[src/rtl/alu_pkg.sv]
// Shared definitions for the ALU arbiter: opcode encodings, opcode range
// helpers and the controller state type.
package alu_pkg;

  localparam logic [3:0] OP_ADD  = 4'b0000;
  localparam logic [3:0] OP_SUB  = 4'b0001;
  localparam logic [3:0] OP_AND  = 4'b0010;
  localparam logic [3:0] OP_OR   = 4'b0011;
  localparam logic [3:0] OP_XOR  = 4'b0100;
  localparam logic [3:0] OP_NOR  = 4'b0101;
  localparam logic [3:0] OP_SLT  = 4'b0110;
  localparam logic [3:0] OP_SLTU = 4'b0111;
  localparam logic [3:0] OP_SLL  = 4'b1000;
  localparam logic [3:0] OP_SRL  = 4'b1001;
  localparam logic [3:0] OP_ROL  = 4'b1010;
  localparam logic [3:0] OP_SRA  = 4'b1011;

  // Shift ops occupy a contiguous block; everything above the last shift is illegal.
  localparam logic [3:0] OP_SHIFT_LO = OP_SLL;
  localparam logic [3:0] OP_SHIFT_HI = OP_SRA;
  localparam logic [3:0] OP_LEGAL_HI = OP_SRA;

  typedef enum logic [1:0] {
    ST_IDLE = 2'd0,
    ST_EXEC = 2'd1,
    ST_CAPT = 2'd2,
    ST_RESP = 2'd3
  } state_e;

  // Only shift ops produce a meaningful carry; other ops leave the ALU flag stale.
  function automatic logic is_shift(input logic [3:0] op);
    return (op >= OP_SHIFT_LO) && (op <= OP_SHIFT_HI);
  endfunction

  function automatic logic is_legal(input logic [3:0] op);
    return op <= OP_LEGAL_HI;
  endfunction

endpackage

[src/rtl/alu_arb_rr_arb2.sv]
// Two-requester round-robin arbiter. pointer holds the index of the requester
// granted last; on contention the other requester wins.
module rr_arb2 (
  input  logic [1:0] valid,
  input  logic       pointer,
  input  logic       enable,
  output logic [1:0] grant
);

  // One-hot grant, zero when disabled or nobody is requesting.
  always_comb begin
    // NOTE: default assignment first so every path drives grant and no latch is inferred.
    grant = 2'b00;
    if (enable) begin
      if (valid == 2'b11) grant = pointer ? 2'b01 : 2'b10;
      else                grant = valid;
    end
  end

endmodule

[src/rtl/alu_arb.sv]
// Arbitrates two requesters onto one shared, externally registered ALU and
// returns each result on a single response channel tagged with the requester id.
module alu_arb
  import alu_pkg::*;
(
  input  logic        clk,
  input  logic        rst_n,
  input  logic        req0_valid,
  output logic        req0_ready,
  input  logic [3:0]  req0_op,
  input  logic [31:0] req0_a,
  input  logic [31:0] req0_b,
  input  logic        req1_valid,
  output logic        req1_ready,
  input  logic [3:0]  req1_op,
  input  logic [31:0] req1_a,
  input  logic [31:0] req1_b,
  output logic [3:0]  alu_op,
  output logic [31:0] alu_tr,
  output logic [31:0] alu_sr,
  input  logic [31:0] alu_dr,
  input  logic        alu_cf,
  input  logic        alu_of,
  output logic        rsp_valid,
  input  logic        rsp_ready,
  output logic        rsp_id,
  output logic [31:0] rsp_data,
  output logic        rsp_cf,
  output logic        rsp_of,
  output logic        rsp_err
);

  state_e      state_q;
  logic        last_q;
  logic        id_q;
  logic [3:0]  alu_op_q;
  logic [31:0] alu_tr_q;
  logic [31:0] alu_sr_q;
  logic        rsp_valid_q;
  logic        rsp_id_q;
  logic [31:0] rsp_data_q;
  logic        rsp_cf_q;
  logic        rsp_of_q;
  logic        rsp_err_q;

  logic [1:0]  grant;
  logic        accept;
  logic [3:0]  sel_op;
  logic [31:0] sel_a;
  logic [31:0] sel_b;

  rr_arb2 u_arb (
    .valid   ({req1_valid, req0_valid}),
    .pointer (last_q),
    .enable  (state_q == ST_IDLE),
    .grant   (grant)
  );

  // Grants are only ever raised for a valid requester, so any grant is an accept.
  assign accept     = |grant;
  assign req0_ready = grant[0];
  assign req1_ready = grant[1];
  assign sel_op     = grant[1] ? req1_op : req0_op;
  assign sel_a      = grant[1] ? req1_a  : req0_a;
  assign sel_b      = grant[1] ? req1_b  : req0_b;

  // Controller FSM: accept, drive ALU, wait one cycle, capture, hold response.
  always_ff @(posedge clk or negedge rst_n) begin
    if (!rst_n) begin
      state_q     <= ST_IDLE;
      last_q      <= 1'b1;
      id_q        <= 1'b0;
      alu_op_q    <= OP_ADD;
      alu_tr_q    <= '0;
      alu_sr_q    <= '0;
      rsp_valid_q <= 1'b0;
      rsp_id_q    <= 1'b0;
      rsp_data_q  <= '0;
      rsp_cf_q    <= 1'b0;
      rsp_of_q    <= 1'b0;
      rsp_err_q   <= 1'b0;
    end else begin
      // NOTE: non-blocking assignments so every register samples pre-edge values.
      unique case (state_q)
        ST_IDLE: begin
          if (accept) begin
            last_q <= grant[1];
            id_q   <= grant[1];
            if (is_legal(sel_op)) begin
              alu_op_q <= sel_op;
              alu_tr_q <= sel_a;
              alu_sr_q <= sel_b;
              state_q  <= ST_EXEC;
            end else begin
              // Illegal op bypasses the ALU and answers straight away with an error.
              rsp_valid_q <= 1'b1;
              rsp_id_q    <= grant[1];
              rsp_data_q  <= '0;
              rsp_cf_q    <= 1'b0;
              rsp_of_q    <= 1'b0;
              rsp_err_q   <= 1'b1;
              state_q     <= ST_RESP;
            end
          end
        end
        ST_EXEC: state_q <= ST_CAPT;
        ST_CAPT: begin
          rsp_valid_q <= 1'b1;
          rsp_id_q    <= id_q;
          rsp_data_q  <= alu_dr;
          rsp_cf_q    <= is_shift(alu_op_q) ? alu_cf : 1'b0;
          rsp_of_q    <= alu_of;
          rsp_err_q   <= 1'b0;
          state_q     <= ST_RESP;
        end
        ST_RESP: begin
          if (rsp_ready) begin
            rsp_valid_q <= 1'b0;
            state_q     <= ST_IDLE;
          end
        end
        default: state_q <= ST_IDLE;
      endcase
    end
  end

  assign alu_op    = alu_op_q;
  assign alu_tr    = alu_tr_q;
  assign alu_sr    = alu_sr_q;
  assign rsp_valid = rsp_valid_q;
  assign rsp_id    = rsp_id_q;
  assign rsp_data  = rsp_data_q;
  assign rsp_cf    = rsp_cf_q;
  assign rsp_of    = rsp_of_q;
  assign rsp_err   = rsp_err_q;

endmodule
[config.mk]
export PLATFORM = ihp-sg13g2
export DESIGN_NAME = alu_arb
export DESIGN_NICKNAME = d
export VERILOG_FILES = /design/src/rtl/alu_pkg.sv /design/src/rtl/alu_arb_rr_arb2.sv /design/src/rtl/alu_arb.sv
export SDC_FILE = /design/constraint.sdc
export NUM_CORES = 1
export LEC_CHECK = 0
export BUFFER_PORTS_ARGS = -buffer_cell sg13g2_buf_2
export CAP_MARGIN = 20
export CORE_UTILIZATION = 43
export CTS_CLUSTER_SIZE = 4
export DETAILED_ROUTE_END_ITERATION = 10
export PLACE_DENSITY = 0.78
export SLEW_MARGIN = 0
export SYNTH_ARGS = -nofsm -noshare
export SYNTH_HDL_FRONTEND = slang
export SYNTH_SLANG_ARGS = --single-unit
[constraint.sdc]
create_clock -name clk -period 1.2 [get_ports clk]
set_input_delay 0.12 -clock clk [delete_from_list [all_inputs] [get_ports clk]]
set_output_delay 0.12 -clock clk [all_outputs]
set_load 0.02 [all_outputs]
[ihp-sg13g2_excerpts/config.mk]
# Excerpt of ihp-sg13g2/config.mk
# A value set with ?= is a default, which the design's own settings replace.
export DONT_USE_CELLS += \
sg13g2_lgcp_1 \
sg13g2_sighold \
sg13g2_slgcp_1 \
sg13g2_dfrbp_2
export CORE_MARGIN ?= 17.5
export PLACE_DENSITY ?= 0.65
export MIN_ROUTING_LAYER    ?= Metal2
export MAX_ROUTING_LAYER    ?= Metal5
[ihp-sg13g2_excerpts/tech.lef]
# Excerpt of ihp-sg13g2/lef/sg13g2_tech.lef
LAYER Metal2
  TYPE ROUTING ;
  DIRECTION VERTICAL ;
  PITCH 0.48 ;
  WIDTH 0.20 ;
END Metal2
LAYER Metal3
  TYPE ROUTING ;
  DIRECTION HORIZONTAL ;
  PITCH 0.42 ;
  WIDTH 0.20 ;
END Metal3
LAYER Metal4
  TYPE ROUTING ;
  DIRECTION VERTICAL ;
  PITCH 0.48 ;
  WIDTH 0.20 ;
END Metal4
LAYER Metal5
  TYPE ROUTING ;
  DIRECTION HORIZONTAL ;
  PITCH 0.42 ;
  WIDTH 0.20 ;
END Metal5
# Excerpt of ihp-sg13g2/lef/sg13g2_stdcell.lef
SITE CoreSite
  CLASS CORE ;
  SIZE 0.48 BY 3.78 ;
END CoreSite
[ihp-sg13g2_excerpts/setRC.tcl]
# Excerpt of ihp-sg13g2/setRC.tcl
# kohm/um and pF/um, for estimates until the routed wires are extracted.
set_layer_rc -layer Metal2 -resistance 2.53519E-03 -capacitance 1.69121E-04
set_layer_rc -layer Metal3 -resistance 1.54329E-03 -capacitance 1.82832E-04
set_layer_rc -layer Metal4 -resistance 6.31424E-04 -capacitance 1.66454E-04
set_layer_rc -layer Metal5 -resistance 6.84051E-04 -capacitance 8.57431E-05
set_wire_rc -signal -resistance 2.07259E-03 -capacitance 1.73072E-04
set_wire_rc -clock -resistance 2.48603E-03 -capacitance 1.44812E-04
[ihp-sg13g2_excerpts/cells.lib]
/* Excerpt of the cell library that the flow read, with its values unchanged. It holds, for a
   selection of cell families, the type with the most instances after synthesis (run 1). It also
   covers part of the worst setup path after synthesis (run 1). Delay tables are given for some arcs
   of that path, cut to the rows and columns near its slews and loads. Of an arc's conditions, only
   those that set its delay on the path are kept. The other tables are samples, cut to their first
   index points. Other cells, attributes and tables are omitted. */
/* ihp-sg13g2/lib/sg13g2_stdcell_typ_1p20V_25C.lib */
library (sg13g2_stdcell_typ_1p20V_25C) {
  delay_model : table_lookup;
  capacitive_load_unit (1,pf);
  leakage_power_unit : "1pW";
  time_unit : "1ns";
  voltage_unit : "1V";
  nom_temperature : 25;
  nom_voltage : 1.2;
  operating_conditions (sg13g2_stdcell_typ_1p20V_25C) {
    process : 1;
    temperature : 25;
    voltage : 1.2;
  }
  power_lut_template (POWER_7x7ds1) {
    variable_1 : input_transition_time;
    variable_2 : total_output_net_capacitance;
  }
  lu_table_template (TIMING_DELAY_7x7ds1) {
    variable_1 : input_net_transition;
    variable_2 : total_output_net_capacitance;
  }
  power_lut_template (passive_POWER_7x1ds1) {
    variable_1 : input_transition_time;
  }
  cell (sg13g2_a221oi_1) {
    area : 14.5152;
    cell_leakage_power : 157.856;
    pin (Y) {
      direction : "output";
      function : "!((A1*A2)+(B1*B2)+C1)";
      max_capacitance : 0.3;
      timing () {
        related_pin : "B1";
        timing_sense : negative_unate;
        timing_type : combinational;
        when : "(A1 * !A2 * B2 * !C1)";
        cell_rise (TIMING_DELAY_7x7ds1) {
          index_1 ("0.0186, 0.0966");
          index_2 ("0.001, 0.0234");
          values ( \
            "0.0954356, 0.296232", \
            "0.122105, 0.32595" \
          );
        }
      }
      internal_power () {
        related_pin : "C1";
        rise_power (POWER_7x7ds1) {
          index_1 ("0.0186, 0.0966, 0.174");
          index_2 ("0.001, 0.0234, 0.039");
          values ( \
            "0.00379407, 0.00411218, 0.00411324", \
            "0.0036482, 0.00386888, 0.00390409", \
            "0.00378523, 0.00387392, 0.00384351" \
          );
        }
      }
    }
    pin (A1) {
      direction : "input";
      capacitance : 0.00296655;
    }
    pin (A2) {
      direction : "input";
      capacitance : 0.00300247;
    }
    pin (B1) {
      direction : "input";
      capacitance : 0.00292453;
    }
    pin (B2) {
      direction : "input";
      capacitance : 0.00302059;
    }
    pin (C1) {
      direction : "input";
      capacitance : 0.0028559;
    }
  }
  cell (sg13g2_and4_1) {
    area : 14.5152;
    pin (X) {
      direction : "output";
      function : "(A*B*C*D)";
      max_capacitance : 0.3;
      timing () {
        related_pin : "B";
        timing_sense : positive_unate;
        timing_type : combinational;
        cell_rise (TIMING_DELAY_7x7ds1) {
          index_1 ("0.0966, 0.174");
          index_2 ("0.001, 0.0234, 0.039");
          values ( \
            "0.157046, 0.240545, 0.285983", \
            "0.18056, 0.26552, 0.311143" \
          );
        }
      }
    }
    pin (A) {
      direction : "input";
      capacitance : 0.00236977;
    }
    pin (B) {
      direction : "input";
      capacitance : 0.00249579;
    }
    pin (C) {
      direction : "input";
      capacitance : 0.00249119;
    }
    pin (D) {
      direction : "input";
      capacitance : 0.00249915;
    }
  }
  cell (sg13g2_buf_2) {
    area : 9.072;
    pin (X) {
      direction : "output";
      function : "A";
      max_capacitance : 0.6;
      timing () {
        related_pin : "A";
        timing_sense : positive_unate;
        timing_type : combinational;
        cell_rise (TIMING_DELAY_7x7ds1) {
          index_1 ("0.0186, 0.0966");
          index_2 ("0.001, 0.0468");
          values ( \
            "0.0560683, 0.126202", \
            "0.0935084, 0.164723" \
          );
        }
      }
    }
    pin (A) {
      direction : "input";
      capacitance : 0.00261926;
    }
  }
  cell (sg13g2_buf_4) {
    area : 14.5152;
    pin (X) {
      direction : "output";
      function : "A";
      max_capacitance : 1.2;
      timing () {
        related_pin : "A";
        timing_sense : positive_unate;
        timing_type : combinational;
        cell_fall (TIMING_DELAY_7x7ds1) {
          index_1 ("0.0186, 0.0966");
          index_2 ("0.001, 0.0936");
          values ( \
            "0.0624446, 0.126646", \
            "0.0998451, 0.165055" \
          );
        }
      }
    }
    pin (A) {
      direction : "input";
      capacitance : 0.00370215;
    }
  }
  cell (sg13g2_dfrbpq_1) {
    area : 48.9888;
    cell_leakage_power : 510.516;
    pin (Q) {
      direction : "output";
      function : "IQ";
      max_capacitance : 0.3;
      timing () {
        related_pin : "CLK";
        timing_sense : non_unate;
        timing_type : rising_edge;
        cell_fall (TIMING_DELAY_7x7ds1) {
          index_1 ("0.0186, 0.0966");
          index_2 ("0.001, 0.0234");
          values ( \
            "0.154285, 0.209118", \
            "0.191894, 0.246853" \
          );
        }
      }
    }
    pin (CLK) {
      direction : "input";
      capacitance : 0.00276968;
      internal_power () {
        rise_power (passive_POWER_7x1ds1) {
          index_1 ("0.0186, 0.0966, 0.174");
          values ( \
            "0.0110468, 0.0106605, 0.0106869" \
          );
        }
      }
    }
    pin (D) {
      direction : "input";
      capacitance : 0.00141962;
    }
    pin (RESET_B) {
      direction : "input";
      capacitance : 0.00508666;
    }
    ff (IQ,IQN) {
      clear : "RESET_B'";
      clocked_on : "CLK";
      next_state : "D";
    }
  }
  cell (sg13g2_inv_1) {
    area : 5.4432;
    cell_leakage_power : 63.0032;
    pin (Y) {
      direction : "output";
      function : "!(A)";
      max_capacitance : 0.3;
    }
    pin (A) {
      direction : "input";
      capacitance : 0.00286745;
    }
  }
  cell (sg13g2_nor2_1) {
    area : 7.2576;
    cell_leakage_power : 82.9235;
    pin (Y) {
      direction : "output";
      function : "!(A+B)";
      max_capacitance : 0.3;
    }
    pin (A) {
      direction : "input";
      capacitance : 0.00304068;
    }
    pin (B) {
      direction : "input";
      capacitance : 0.00291906;
    }
  }
  cell (sg13g2_nor2_2) {
    area : 10.8864;
    pin (Y) {
      direction : "output";
      function : "!(A+B)";
      max_capacitance : 0.3;
      timing () {
        related_pin : "A";
        timing_sense : negative_unate;
        timing_type : combinational;
        cell_rise (TIMING_DELAY_7x7ds1) {
          index_1 ("0.0186, 0.0966, 0.174");
          index_2 ("0.0234, 0.039, 0.0648");
          values ( \
            "0.106203, 0.15156, 0.226241", \
            "0.136898, 0.183051, 0.258155", \
            "0.16073, 0.209575, 0.286174" \
          );
        }
      }
    }
    pin (A) {
      direction : "input";
      capacitance : 0.00580332;
    }
    pin (B) {
      direction : "input";
      capacitance : 0.00560432;
    }
  }
  cell (sg13g2_nor2b_2) {
    area : 12.7008;
    pin (Y) {
      direction : "output";
      function : "!(A+!B_N)";
      max_capacitance : 0.6;
      timing () {
        related_pin : "A";
        timing_sense : negative_unate;
        timing_type : combinational;
        cell_fall (TIMING_DELAY_7x7ds1) {
          index_1 ("0.0186, 0.0966");
          index_2 ("0.001, 0.0468, 0.078");
          values ( \
            "0.0200522, 0.0762119, 0.112291", \
            "0.0392955, 0.122412, 0.161426" \
          );
        }
      }
    }
    pin (A) {
      direction : "input";
      capacitance : 0.00567165;
    }
    pin (B_N) {
      direction : "input";
      capacitance : 0.00268047;
    }
  }
}
# Use of the excerpt's cells after synthesis (run 1)

Instances and area:

| library cell                  | count | area (µm²) |
|---|---|---|
| inv_1                         | 171   | 930.8 |
| dfrbpq_1                      | 109   | 5,339.8 |
| a221oi_1                      | 68    | 987.0 |
| nor2_1                        | 66    | 479.0 |
| buf_4                         | 13    | 188.7 |
| buf_2                         | 8     | 72.6 |
| and4_1                        | 1     | 14.5 |
| nor2b_2                       | 1     | 12.7 |
| nor2_2                        | 1     | 10.9 |
| types not in the excerpt (17) | 119   | 1,230.1 |
| total                         | 557   | 9,266.1 |

# Worst setup path after synthesis (run 1), arc by arc

No wires, ideal clock.

Kind: flip-flop to flip-flop
Launch clock arrival: 0.0000 ns

Arcs:

| library cell | timing arc | transitions  | input slew (ns) | load (pF) | arc delay (ns) |
|---|---|---|---|---|---|
| dfrbpq_1     | CLK -> Q   | rise -> fall | 0.0000          | 0.0036    | 0.1515 |
| buf_4        | A -> X     | fall -> fall | 0.0218          | 0.0250    | 0.0806 |
| nor2_2       | A -> Y     | fall -> rise | 0.0339          | 0.0236    | 0.1127 |
| and4_1       | B -> X     | rise -> rise | 0.1150          | 0.0027    | 0.1688 |
| buf_2        | A -> X     | rise -> rise | 0.0387          | 0.0195    | 0.0942 |
| nor2b_2      | A -> Y     | rise -> fall | 0.0516          | 0.0238    | 0.0619 |
| buf_16       | A -> X     | fall -> fall | 0.0543          | 0.0846    | 0.0951 |
| buf_16       | A -> X     | fall -> fall | 0.0327          | 0.0293    | 0.0749 |
| a221oi_1     | B1 -> Y    | fall -> rise | 0.0220          | 0.0014    | 0.1003 |

Arrival time: 0.9400 ns
Data required time: 1.0618 ns
Slack: 0.1218 ns

==> results.txt, run 1 <==
- Area of combinational cells with multiple inputs: around 0.0025 mm2
- Leaving out fill and tap cells, the most frequent cell in the layout is buf_2.
- DPL Wire Length: about 20000 um
- The pre-antenna-repair detailed-routing pass consisted of 4 iterations.
- When the netlist entered floorplanning its net count stood at approximately 730.
- The filler cells instantiated in the layout total between 900 and 1000.
* Deepest clock path buffer count: 2
- Clock transition time at the flip-flop clock pins of the worst setup and hold paths: approximately 30 ps
* Final net count: roughly 1100
* Layout overhead on the synthesized area: 50.0%
- Mean area per synthesized cell: 16.6 um2
- Routed length on Metal3: around 12000 um
* Leakage Power: between 0.5 and 0.6 uW
* Detailed Route WL: approximately 26000 um
* Number of global-route vias before repair: roughly 5400
- Max-slew violations: 0
- The synthesized netlist contains 26 unique library cells.
- Worst-case hold slack: about 13 ps
- For this run, the total global-route usage over all layers was measured as 0.102.
* Maximum fanout encountered on the critical timing path: 8
- Leading cell types in the layout, fill and taps excluded: buf_2, inv_1, dfrbpq_1
- Hold EP: alu_sr[25]$_DFFE_PN0P_
* Die span in x: between 150 and 200 um
* Leftover overflow at the end of global routing: 0
- Worst r2r src: last_q$_DFFE_PN1P_
- For this configuration, the core starts out at a cell density of 0.441.
- Summing internal, switching and leakage power gives roughly 16000 uW.
- Pin count of the biggest net entering global routing: 17
* Final ANT Viol Nets: 0
- Highest signal layer in the routed design: Metal4
- During I/O placement, the number of pins put on the boundary was ~280.
- In the final layout, flip-flops and latches occupy ~0.0053 mm2.
- The die covers about 0.033 mm2.
- Including well taps, the total number of placed cells is between 800 and 900.
- Final setup violation count: 0
- At the end of the flow the core is filled with cells to 0.661.
- The total count of hold-check failures in the final report is 0.
- Cell at the root of the clock tree: buf_8
* PD cells: 1130 mW/mm2
- The later pin in the worst-skew pair is clocked with a latency of 290 ps.
- The die is 182 um tall.
- Of the synthesized area, sequential elements account for 0.576.
- At the worst endpoint, the required time is 1340 ps.
- Total vias in the final route: roughly 5100
- Netlist area before placement: between 0.009 and 0.01 mm2
- Maximum capacitance violations: 0
* Well Taps: 0
- Aggregate negative setup slack: 0 ps
- At the end of routability-driven placement, the weighted congestion stood at 0.618.
- #FFs+latches synth: 109
* Count of input and output buffers: between 200 and 300
- TritonCTS built the clock tree.
- Wire length of the first global-routing pass: 37900 um
* Endpoint arrival time on the critical path: ~1300 ps
- Pins over their fanout limit: 1
* Total CTS buffers: 17
- After detailed routing, the wire length on Metal2 is about 14000 um.
* Warnings from Yosys: 1
- Dividing the detail-routed via count by the number of cells gives between 5 and 6.
* Sink Count: ~110
- Clock skew on the completed layout was measured at roughly 5.8 ps.
- Headroom to the max-slew limit came out at 0.912.
- Post-DR wirelength/cell: 26.8 um
- The most critical setup path has its startpoint at last_q$_DFFE_PN1P_.
* Cell count of the worst reg-to-reg path: 6
- HP Class: input pin to register
- Synthesis handed over a netlist of between 500 and 600 instances.
- Fraction of final layout cells sized beyond drive strength 1: 0.344
- Floorplan Core Area: about 0.021 mm2
* Worst Min Path Start: req1_b[25]
* H-tree Lvls: 4
- The number of antenna violations at the first check in global routing was 0.
- Final routed DRC violation total: 0
* WHS Path Cells: 3
* Crit path capture type: register
* Transition at the pin with the smallest max-transition slack: 221 ps
* Number of antenna repair diodes: 0
- Initial drt markers: 290
* Worst setup path category: register to register
* Post-route fraction of the period consumed by the critical path: 0.942
- Max Clk Rate: slightly below 900 MHz
- Result of the run: finished, violations left
- Fin crit period: between 1000 and 1500 ps
- In this run the core area contains 38 standard-cell rows.
- The worst register-to-register path ends at alu_tr[4]$_DFFE_PN0P_.
- Sum of Metal4 wire segment lengths after detailed routing: 453 um
* Kind of launch point of the worst setup path: register
- The setup check on the worst reg-to-reg path leaves a slack of 70 ps.
* Max VDD drop: roughly 10000 uV
* Violations in the final reports: max-fanout violations
* Filler-free cell count of the finished design: about 1000
## flip-flops by register name, indices dropped and copies added, names as in the netlist
| name | count |
|---|---|
| alu_op | 4 |
| alu_sr | 32 |
| alu_tr | 32 |
| id_q | 1 |
| last_q | 1 |
| rsp_cf | 1 |
| rsp_data | 32 |
| rsp_err | 1 |
| rsp_id | 1 |
| rsp_of | 1 |
| rsp_valid | 1 |
| state_q | 2 |
## through the flow
| step | instance area (um2) | setup slack (ps) |
|---|---|---|
| floorplan | 9270 | 122 |
| CTS | 13700 | 17.2 |
| global placement | 12000 | 83.5 |
| detailed placement | 12000 | 33.2 |
| global route | 13900 | -6.93 |
| finish | 13900 | 69.8 |
## timing repair
item | in CTS | in global routing
endpoints found under the hold margin | 54 | 11
gates resized for setup | 0 | 5
hold buffers | 57 | 13
setup buffers | 0 | 3
setup endpoints to repair | 0 | 61
## metal layers
metal | vias up | track usage
Metal1 | 2685 | -
Metal2 | 2361 | 0.248
Metal3 | 90 | 0.166
Metal4 | 0 | 0.000951
Metal5 | - | 0
## cell usage after synthesis (all sizes together)
library cell / n / area, um2
a22oi: 2 / 21.7
o21ai: 35 / 318
nor2: 67 / 490
a21o: 4 / 50.8
nand2: 42 / 305
nand2b: 1 / 14.5
nand3: 2 / 18.1
or2: 2 / 18.1
mux2: 1 / 18.1
dfrbpq: 109 / 5340
nor3: 2 / 18.1
nand4: 2 / 21.8
or3: 1 / 12.7
and3: 1 / 12.7
nand3b: 5 / 63.5
inv: 171 / 931
buf: 35 / 553
and4: 1 / 14.5
nor2b: 2 / 21.8
a21oi: 4 / 36.3
a221oi: 68 / 987
## kinds of logic after synthesis
kind of cell           after synthesis  synth area share
buffers and inverters              206             0.160
DFF                                109             0.576
and+or+nand+nor                    128             0.109
AOI/OAI and AO/OA                  113             0.153
muxes                                1           0.00196
## report_power, final
part | total [uW] | switching (uW) | internal [uW]
clock | 3040 | 1040 | 2000
sequential | 7630 | 527 | 7100
combinational | 5020 | 2860 | 2160
total | 15700 | 4420 | 11300
## critical path: stages, from the launching register on
cell      delay, ps
dfrbpq_1        190
nand2b_2        100
and4_2          240
nor2b_2          90
buf_8           100
buf_2           110
a221oi_1        140
## area by class of cell
cell class / count / area share
Sequential cell: 109 / 0.384
Clock buffer: 17 / 0.0539
Timing Repair Buffer: 431 / 0.318
Clock inverter: 3 / 0.00117
Multi-Input combinational cell: 242 / 0.176
Inverter: 171 / 0.0669
## how the worst max path moves through the flow
stage	end	slack, ps
2_1_floorplan	alu_sr[20]$_DFFE_PN0P_	120
3_3_place_gp	alu_sr[24]$_DFFE_PN0P_	80
3_5_place_dp	alu_sr[21]$_DFFE_PN0P_	30
4_1_cts	req0_ready	20
5_1_grt	rsp_data[31]$_DFFE_PN0P_	-7
6_report	alu_tr[4]$_DFFE_PN0P_	70
Power figures use the tool's default switching activity.
==> run 2, diff against run 1 <==
--- a/config.mk
+++ b/config.mk
@@ -5,12 +5,14 @@
 export SDC_FILE = /design/constraint.sdc
 export NUM_CORES = 1
 export LEC_CHECK = 0
+export ABC_AREA = 1
 export BUFFER_PORTS_ARGS = -buffer_cell sg13g2_buf_2
 export CAP_MARGIN = 20
 export CORE_UTILIZATION = 43
 export CTS_CLUSTER_SIZE = 4
 export DETAILED_ROUTE_END_ITERATION = 10
-export PLACE_DENSITY = 0.78
+export PLACE_DENSITY = 0.81
+export SETUP_SLACK_MARGIN = 0.02
 export SLEW_MARGIN = 0
 export SYNTH_ARGS = -nofsm -noshare
 export SYNTH_HDL_FRONTEND = slang
==> run 2 against run 1 <==
Against the previous run:
- the flow finishes with violations (max-fanout violations, negative setup slack)
- sequential power up 3.8%
- count of clock-buffer cells in the layout unchanged
- setup slack lost 81 ps
- cell count increased by 0.31%
- via count rose by 1.9%
- critical endpoint is now alu_tr[12]$_DFFE_PN0P_
- first-iteration DRC count fell by 7.6%
- die area about the same
- critical path depth rose by 5
- synthesized area hardly changed
==> results.txt, run 2 <==
* Total vias in the final route: 5236 (was 5136)
- The cell depth of the worst flop-to-flop path came to 11 (was 6).
* Final ANT Viol Nets: 0 (unchanged)
- The number of placed cells counting well taps is 915 (was 880).
- The required time of the critical path is 1360 ps (was 1340 ps).
- The maximum vdd drop is 24800 uV (was 10500 uV).
- Final setup violation count: 3 (was 0)
* R2R Path End: alu_tr[12]$_DFFE_PN0P_ (was alu_tr[4]$_DFFE_PN0P_)
- The clock tree root buffer cell is buf_8 (unchanged).
* Post-detailed-placement cell area: 0.0123 mm2 (was 0.0120 mm2)
- Worst reg-to-reg setup slack: -10 ps (was 70 ps)
* Violations in the final reports: max-fanout violations, negative setup slack (was max-fanout violations)
- Placement row count: 38 (unchanged)
- The core box area is 0.0210 mm2 (unchanged).
- Final-report hold violation count: 0 (unchanged)
* Clock transition time at the flip-flop clock pins of the worst setup and hold paths: 30 ps (about the same)
- Final setup margin: -10.8 ps (was 69.8 ps)
- Maximum capacitance violations: 0 (unchanged)
- The actual slew at the worst max-slew pin was 240 ps (was 221 ps).
- Area of combinational cells with multiple inputs: 0.00350 mm2 (was 0.00245 mm2)
- The growth of design area from synthesis to finish was 53.2% (was 50.0%).
- The port buffer count is 281 (unchanged).
- The worst path arrival time was 1370 ps (was 1270 ps).
- Clock tree from TritonCTS: done (unchanged)
- The final-report max-slew violation count came to 0 (unchanged).
- The horizontal die dimension is 182 um (about the same).
* Pre-antenna DRT Iters: 4 (unchanged)
* Pin count of the biggest net entering global routing: 17 (unchanged)
- The cell leakage power is 0.564 uW (was 0.570 uW).
- Number of antenna repair diodes: 0 (unchanged)
- Die Y-Extent: 182 um (about the same)
- The commonest non-fill, non-tap cell in the layout is buf_2 (unchanged).
* Filler-free cell count of the finished design: 976 (was 973)
- The share of the synthesized area in the top cell type came to 0.576 (about the same).
* Filler Cell Count: 978 (was 990)
- Mean area per synthesized cell: 16.3 um2 (was 16.6 um2)
- The worst hold path cell count was 3 (unchanged).
* Well Taps: 0 (unchanged)
- Crit path capture type: register (unchanged)
- Final net count: 1150 (was 1147)
- Worst r2r src: state_q[1]$_DFFE_PN0P_ (was last_q$_DFFE_PN1P_)
* Post-DR wirelength/cell: 26.7 um (was 26.8 um)
- Wire length of the first global-routing pass: 37700 um (was 37900 um)
- Post-route standard cell area excluding fillers: 0.0142 mm2 (was 0.0139 mm2)
* Insertion delay to the later sink of the worst-skew pair: 290 ps (about the same)
* Post-synthesis instance total: 568 (was 557)
- The maximum clock frequency was 826 MHz (was 885 MHz).
- The number of warning messages in the yosys log was 1 (unchanged).
* Post-detailed-route via-to-cell ratio: 5.36 (was 5.28)
- The global placement routability congestion is 0.605 (was 0.618).
* Maximum fanout encountered on the critical timing path: 8 (unchanged)
- Kind of launch point of the worst setup path: register (unchanged)
- The number of different library cells in the post-synthesis netlist came to 16 (was 26).
- The global router's overall resource usage was 0.100 (was 0.102).
* Number of antenna violations at the first check in global routing: 0 (unchanged)
- RSZ-0062 raised after global routing: yes
* Library cell with the highest instance count after synthesis: nand2_1 (was inv_1)
* Fraction of final layout cells sized beyond drive strength 1: 0.420 (was 0.344)
- The post-route clock skew came to 3.13 ps (was 5.82 ps).
- Leading cell types in the layout, fill and taps excluded: buf_2, nand2_1, o21ai_1 (was buf_2, inv_1, dfrbpq_1)
* Io pins: 282 (unchanged)
* Synth Net Count: 743 (was 732)
- Fin crit period: 1210 ps (was 1130 ps)
- Result of the run: finished, violations left (unchanged)
- Max_slew headroom: 0.904 (was 0.912)
- The mapped cell area came to 0.00928 mm2 (was 0.00927 mm2).
- The maximum root-to-sink buffer count was 2 (unchanged).
* #FFs+latches synth: 109 (unchanged)
- The DRC marker count from the first detailed-route iteration came to 268 (was 290).
- The CTS H-tree depth is 4 (unchanged).
- The starting utilization of the core area came to 0.441 (about the same).
- Post-route fraction of the period consumed by the critical path: 1.01 (was 0.942)
- The area used by sequential logic in the layout came to 0.00534 mm2 (about the same).
- The DRC violation count after routing was 0 (unchanged).
- Worst setup path category: register to register (unchanged)
- The worst hold slack was 13.8 ps (was 12.6 ps).
- Sink Count: 109 (unchanged)
* Worst Min Path Start: alu_dr[2] (was req1_b[25])
* Total die area: 0.0331 mm2 (was 0.0330 mm2)
- Total CTS buffers: 17 (unchanged)
* Detailed Route WL: 26100 um (about the same)
- Most common library cells after synthesis: nand2_1, o21ai_1, dfrbpq_1 (was inv_1, dfrbpq_1, a221oi_1)
- Largest area contributor in the synthesized netlist: dfrbpq_1 (unchanged)
- The total congestion overflow after global routing is 0 (unchanged).
* Hold EP: rsp_data[2]$_DFFE_PN0P_ (was alu_sr[25]$_DFFE_PN0P_)
* Biggest area contributors in the synthesized netlist: dfrbpq_1, nand2_1, o21ai_1 (was dfrbpq_1, a221oi_1, inv_1)
- The HPWL after detailed placement is 19800 um (was 19900 um).
* HP Class: input pin to register (unchanged)
* PD cells: 1220 mW/mm2 (was 1130 mW/mm2)
- The max-fanout violation count was 1 (unchanged).
- The post-synthesis sequential area ratio came to 0.576 (about the same).
- Number of global-route vias before repair: 5339 (was 5421)
- The primary flip-flop cell chosen by synthesis mapping is dfrbpq_1 (unchanged).
## run 2: cell type report
type                       instances  share of cell area
clock buffer                      17              0.0527
clock inverter                     3             0.00115
inverter                          12             0.00536
multi-input combinational        408               0.246
sequential                       109               0.376
timing repair buffer             427               0.319
## run 2: layer usage
layer / wire, um / track usage / vias up
Metal1: - / - / 2753
Metal2: 14200 / 0.256 / 2359
Metal3: 10900 / 0.154 / 122
Metal4: 976 / 0.00367 / 2
Metal5: 18 / 0 / -
## run 2: critical path, cell delays in order (launching register included)
cell and delay (ps):
dfrbpq_2 200, nor2_2 80, nand3_1 110, buf_4 120, nand2_2 40, nand2_2 60
nand2_2 50, nand2_2 60, buf_8 90, buf_8 90, buf_8 80, o21ai_1 100
## run 2: cell families (layout without fill, tap and decap cells)
kind of cell / Yosys count / count (layout) / synth area share
and+or+nand+nor: 268 / 268 / 0.227
AOI/OAI and AO/OA: 140 / 140 / 0.137
DFF: 109 / 109 / 0.576
buffers and inverters: 51 / 459 / 0.0608
## run 2: worst max path at each step
| stage | start | endpoint | slack (ps) | depth (start not counted) |
|---|---|---|---|---|
| 6_report | state_q[1]$_DFFE_PN0P_ | alu_tr[12]$_DFFE_PN0P_ | -10 | 11 |
| 5_1_grt | state_q[1]$_DFFE_PN0P_ | rsp_cf$_DFFE_PN0P_ | -70 | 12 |
| 4_1_cts | last_q$_DFFE_PN1P_ | alu_sr[25]$_DFFE_PN0P_ | 10 | 13 |
| 3_5_place_dp | state_q[0]$_DFFE_PN0P_ | alu_tr[12]$_DFFE_PN0P_ | -110 | 10 |
| 3_3_place_gp | last_q$_DFFE_PN1P_ | alu_sr[12]$_DFFE_PN0P_ | -30 | 9 |
| 2_1_floorplan | state_q[0]$_DFFE_PN0P_ | alu_sr[14]$_DFFE_PN0P_ | 20 | 12 |
## run 2: what timing repair did
action,CTS,global route
hold endpoints to repair,30,0
cloned,0,0
endpoints found under the setup margin,98,104
setup buffers,1,10
pin swaps,3,24
gates resized for setup,27,84
hold buffers,30,0
## run 2: power by group
| part | internal (uW) | switching (uW) |
|---|---|---|
| combinational | 2900 | 3550 |
| clock | 2000 | 1000 |
| sequential | 7330 | 589 |
| total | 12200 | 5140 |
## run 2: stage by stage
step | setup WS (ps) | power [uW] | TNS, ps | util
2_1_floorplan | 21.1 | 11000 | 0 | -
3_3_place_gp | -25.8 | 13100 | -151 | 0.584
3_5_place_dp | -109 | 13300 | -4180 | 0.584
4_1_cts | 10.9 | 16500 | 0 | 0.650
5_1_grt | -66.9 | 18200 | -3860 | 0.676
6_report | -10.8 | 17400 | -22.8 | 0.676
==> run 3, diff against run 2 <==
==> constraint.sdc (replaced) <==
create_clock -name clk -period 1.2 [get_ports clk]
set_input_delay 0.24 -clock clk [delete_from_list [all_inputs] [get_ports clk]]
set_output_delay 0.24 -clock clk [all_outputs]
set_load 0.02 [all_outputs]
==> run 3 against run 2 <==
Against the previous run:
- the flow still finishes with violations (max-fanout violations, negative setup slack)
- flip-flop and latch count is the same
- first-iteration DRC count shrank 16%
- setup slack lost 120 ps
- clock power grew 1%
==> results.txt, run 3 (synthesis results as in run 2) <==
- The cell depth of the worst flop-to-flop path was 13 (was 11).
- Series of cell instances along the critical path: nor2_2 -> nand3_1 -> buf_1 -> buf_8 -> buf_8 -> inv_8 -> buf_8 (was nor2_2 -> nand3_1 -> buf_4 -> nand2_2 -> nand2_2 -> nand2_2 -> nand2_2 -> buf_8 -> buf_8 -> buf_8 -> o21ai_1).
- The vertical die dimension is 182 um (unchanged).
* Total vias in the final route: 5145 (was 5236)
* Count of input and output buffers: 281 (unchanged)
- The setup TNS was -5050 ps (was -22.8 ps).
- Metal2 wire length: 14300 um (was 14200 um)
- The DRC violation count after routing came to 0 (unchanged).
* Clock tree from TritonCTS: done (unchanged)
- Result of the run: finished, violations left (unchanged)
- The class of the most critical setup path is register to primary output (was register to register).
- The post-route clock period utilization came to 1.11 (was 1.01).
- Max_slew headroom: 0.908 (was 0.904)
- Fraction of final layout cells sized beyond drive strength 1: 0.478 (was 0.420)
- Max-slew violations: 0 (unchanged)
- The total power was 18700 uW (was 17400 uW).
* Endpoint arrival time on the critical path: 1090 ps (was 1370 ps)
- The maximum clock frequency was 751 MHz (was 826 MHz).
* Well Taps: 0 (unchanged)
- Crit path capture type: primary output (was register)
- The later-pin clock latency in the skew report came to 290 ps (about the same).
- The post-route antenna net violation count was 0 (unchanged).
- Largest incremental delay on the critical path: 190 ps (was 200 ps)
- Number of antenna violations at the first check in global routing: 0 (unchanged)
* Leading cell types in the layout, fill and taps excluded: buf_2, o21ai_1, nand2_1 (was buf_2, nand2_1, o21ai_1)
- Final setup violation count: 106 (was 3)
- The startpoint of the lowest-slack register-to-register path was state_q[0]$_DFFE_PN0P_ (was state_q[1]$_DFFE_PN0P_).
- Number of global-route vias before repair: 5362 (was 5339)
* Routed length on Metal3: 10600 um (was 10900 um)
- The instance count on the critical path came to 7 (was 11).
- The number of placed cells counting well taps was 922 (was 915).
- Die span in x: 182 um (unchanged)
- The number of vias per cell after detailed routing was 5.36 (about the same).
- Initial drt markers: 226 (was 268)
* Fin crit period: 1330 ps (was 1210 ps)
* Initial Utilization: 0.441 (unchanged)
* R2R Path End: alu_sr[20]$_DFFE_PN0P_ (was alu_tr[12]$_DFFE_PN0P_)
* Clock transition time at the flip-flop clock pins of the worst setup and hold paths: 30 ps (about the same)
- The post-route clock skew was 3.01 ps (was 3.13 ps).
* Number of antenna repair diodes: 0 (unchanged)
- The worst hold path cell count was 3 (unchanged).
- The clock tree root buffer cell is buf_8 (unchanged).
- The total congestion overflow after global routing was 0 (unchanged).
* Data required time at the worst endpoint: 960 ps (was 1360 ps)
* Worst reg-to-reg setup slack: -100 ps (was -10 ps)
- The detailed-router iteration count before antenna repair was 4 (unchanged).
- The beginning of the worst hold path was alu_dr[10] (was alu_dr[2]).
- The global placement routability congestion came to 0.606 (was 0.605).
* Crit path buffers/inverters: 5 (was 4)
- Transition at the pin with the smallest max-transition slack: 230 ps (was 240 ps)
- Pins over their fanout limit: 1 (unchanged)
* Kind of launch point of the worst setup path: register (unchanged)
- Total CTS buffers: 17 (unchanged)
- The total count of hold-check failures in the final report is 0 (unchanged).
- H-tree Lvls: 4 (unchanged)
- Sum of Metal4 wire segment lengths after detailed routing: 699 um (was 976 um)
- Maximum fanout encountered on the critical timing path: 3 (was 8)
- DPL Wire Length: 19600 um (was 19800 um)
* Final setup margin: -131 ps (was -10.8 ps)
- The class of the worst hold path was input pin to register (unchanged).
- The global router's overall resource usage came to 0.101 (was 0.100).
* Pin count of the biggest net entering global routing: 17 (unchanged)
* Most used cell, CP: buf_8 (was nand2_2)
- Post-DR wirelength/cell: 26.8 um (was 26.7 um)
* Floorplan Core Area: 0.0210 mm2 (unchanged)
- PD cells: 1250 mW/mm2 (was 1220 mW/mm2)
- Io pins: 282 (unchanged)
* Total die area: 0.0331 mm2 (unchanged)
- Slowest-stage cell, CP: dfrbpq_2 (unchanged)
* Placement row count: 38 (unchanged)
* Most common cell after layout, fill and taps aside: buf_2 (unchanged)
- Detailed Route WL: 25700 um (was 26100 um)
- The CTS sink count is 109 (unchanged).
* Leakage Power: 0.540 uW (was 0.564 uW)
- Filler Cell Count: 925 (was 978)
- RSZ-0062 raised after global routing: yes (unchanged).
- The destination of the worst hold path is rsp_data[10]$_DFFE_PN0P_ (was rsp_data[2]$_DFFE_PN0P_).
- Delay-heaviest family, CP: buffers and inverters (was simple AND/OR/NAND/NOR gates)
* Violations in the final reports: max-fanout violations, negative setup slack (unchanged)
- The maximum vdd drop was 36400 uV (was 24800 uV).
- The growth of design area from synthesis to finish was 61.1% (was 53.2%).
- Final net count: 1133 (was 1150)
* Deepest clock path buffer count: 2 (unchanged)
- Maximum capacitance violations: 0 (unchanged)
- Wire length of the first global-routing pass: 38100 um (was 37700 um)
- Filler-free cell count of the finished design: 959 (was 976)
## run 3: cell count changes in the layout (fill, tap and decap cells not counted), sizes merged
| cell | previous run | this run |
|---|---|---|
| dlygate4sd3 | 30 | 0 |
| buf | 414 | 427 |
## run 3: timing repair
action | in CTS | in global routing
setup endpoints to repair | 105 | 107
pin swaps | 56 | 9
resized for setup | 145 | 49
hold buffers | 0 | 0
setup buffers | 15 | 9
## run 3: worst max path at each step
stage / start / end / slack [ps]
final: state_q[0]$_DFFE_PN0P_ / req1_ready / -130
after CTS: state_q[1]$_DFFE_PN0P_ / req1_ready / -60
after global routing: state_q[0]$_DFFE_PN0P_ / req1_ready / -180
after global placement: req0_valid / alu_sr[13]$_DFFE_PN0P_ / -100
after detailed placement: req0_valid / alu_tr[24]$_DFFE_PN0P_ / -270
after floorplan: state_q[0]$_DFFE_PN0P_ / alu_sr[14]$_DFFE_PN0P_ / 20
## run 3: cell type report
class                      count  area [um2]  share of cell area
clock buffer                  17         749              0.0502
timing repair buffer         410        5100               0.341
inverter                      12        79.8             0.00534
clock inverter                 3        16.3             0.00109
multi-input combinational    408        3650               0.244
sequential                   109        5350               0.358
## run 3: worst reg2reg max path: stages, from the launching register on
cell and delay [ps]:
dfrbpq_2 190, nor2_2 70, nand3_1 150, buf_2 120, nand2_2 40, nand2_2 50, nand2_2 40, nand2_2 90
buf_8 130, buf_16 90, buf_16 70, buf_2 70, nand2_2 30, o21ai_1 40
## run 3: metal layers
layer / vias up / track usage / part of all wire
Metal4: 8 / 0.00258 / 0.027
Metal3: 83 / 0.153 / 0.41
Metal2: 2338 / 0.260 / 0.56
Metal1: 2716 / - / -
Metal5: - / 0 / 0.0044
## run 3: power by group
part / internal, uW / total (uW) / switching, uW
Sequential: 7330 / 7980 / 651
Combinational: 3930 / 7730 / 3800
Clock: 2000 / 3040 / 1030
Total: 13300 / 18700 / 5480
## run 3: metrics by stage
stage	instance area (um2)	hold slack [ps]	utilization	setup WS (ps)
final	14900	116	0.711	-131
after global placement	12500	273	0.595	-102
after global routing	14900	101	0.711	-177
after detailed placement	12500	278	0.595	-272
after floorplan	9280	282	-	21.1
after CTS	14600	91.0	0.694	-57.0
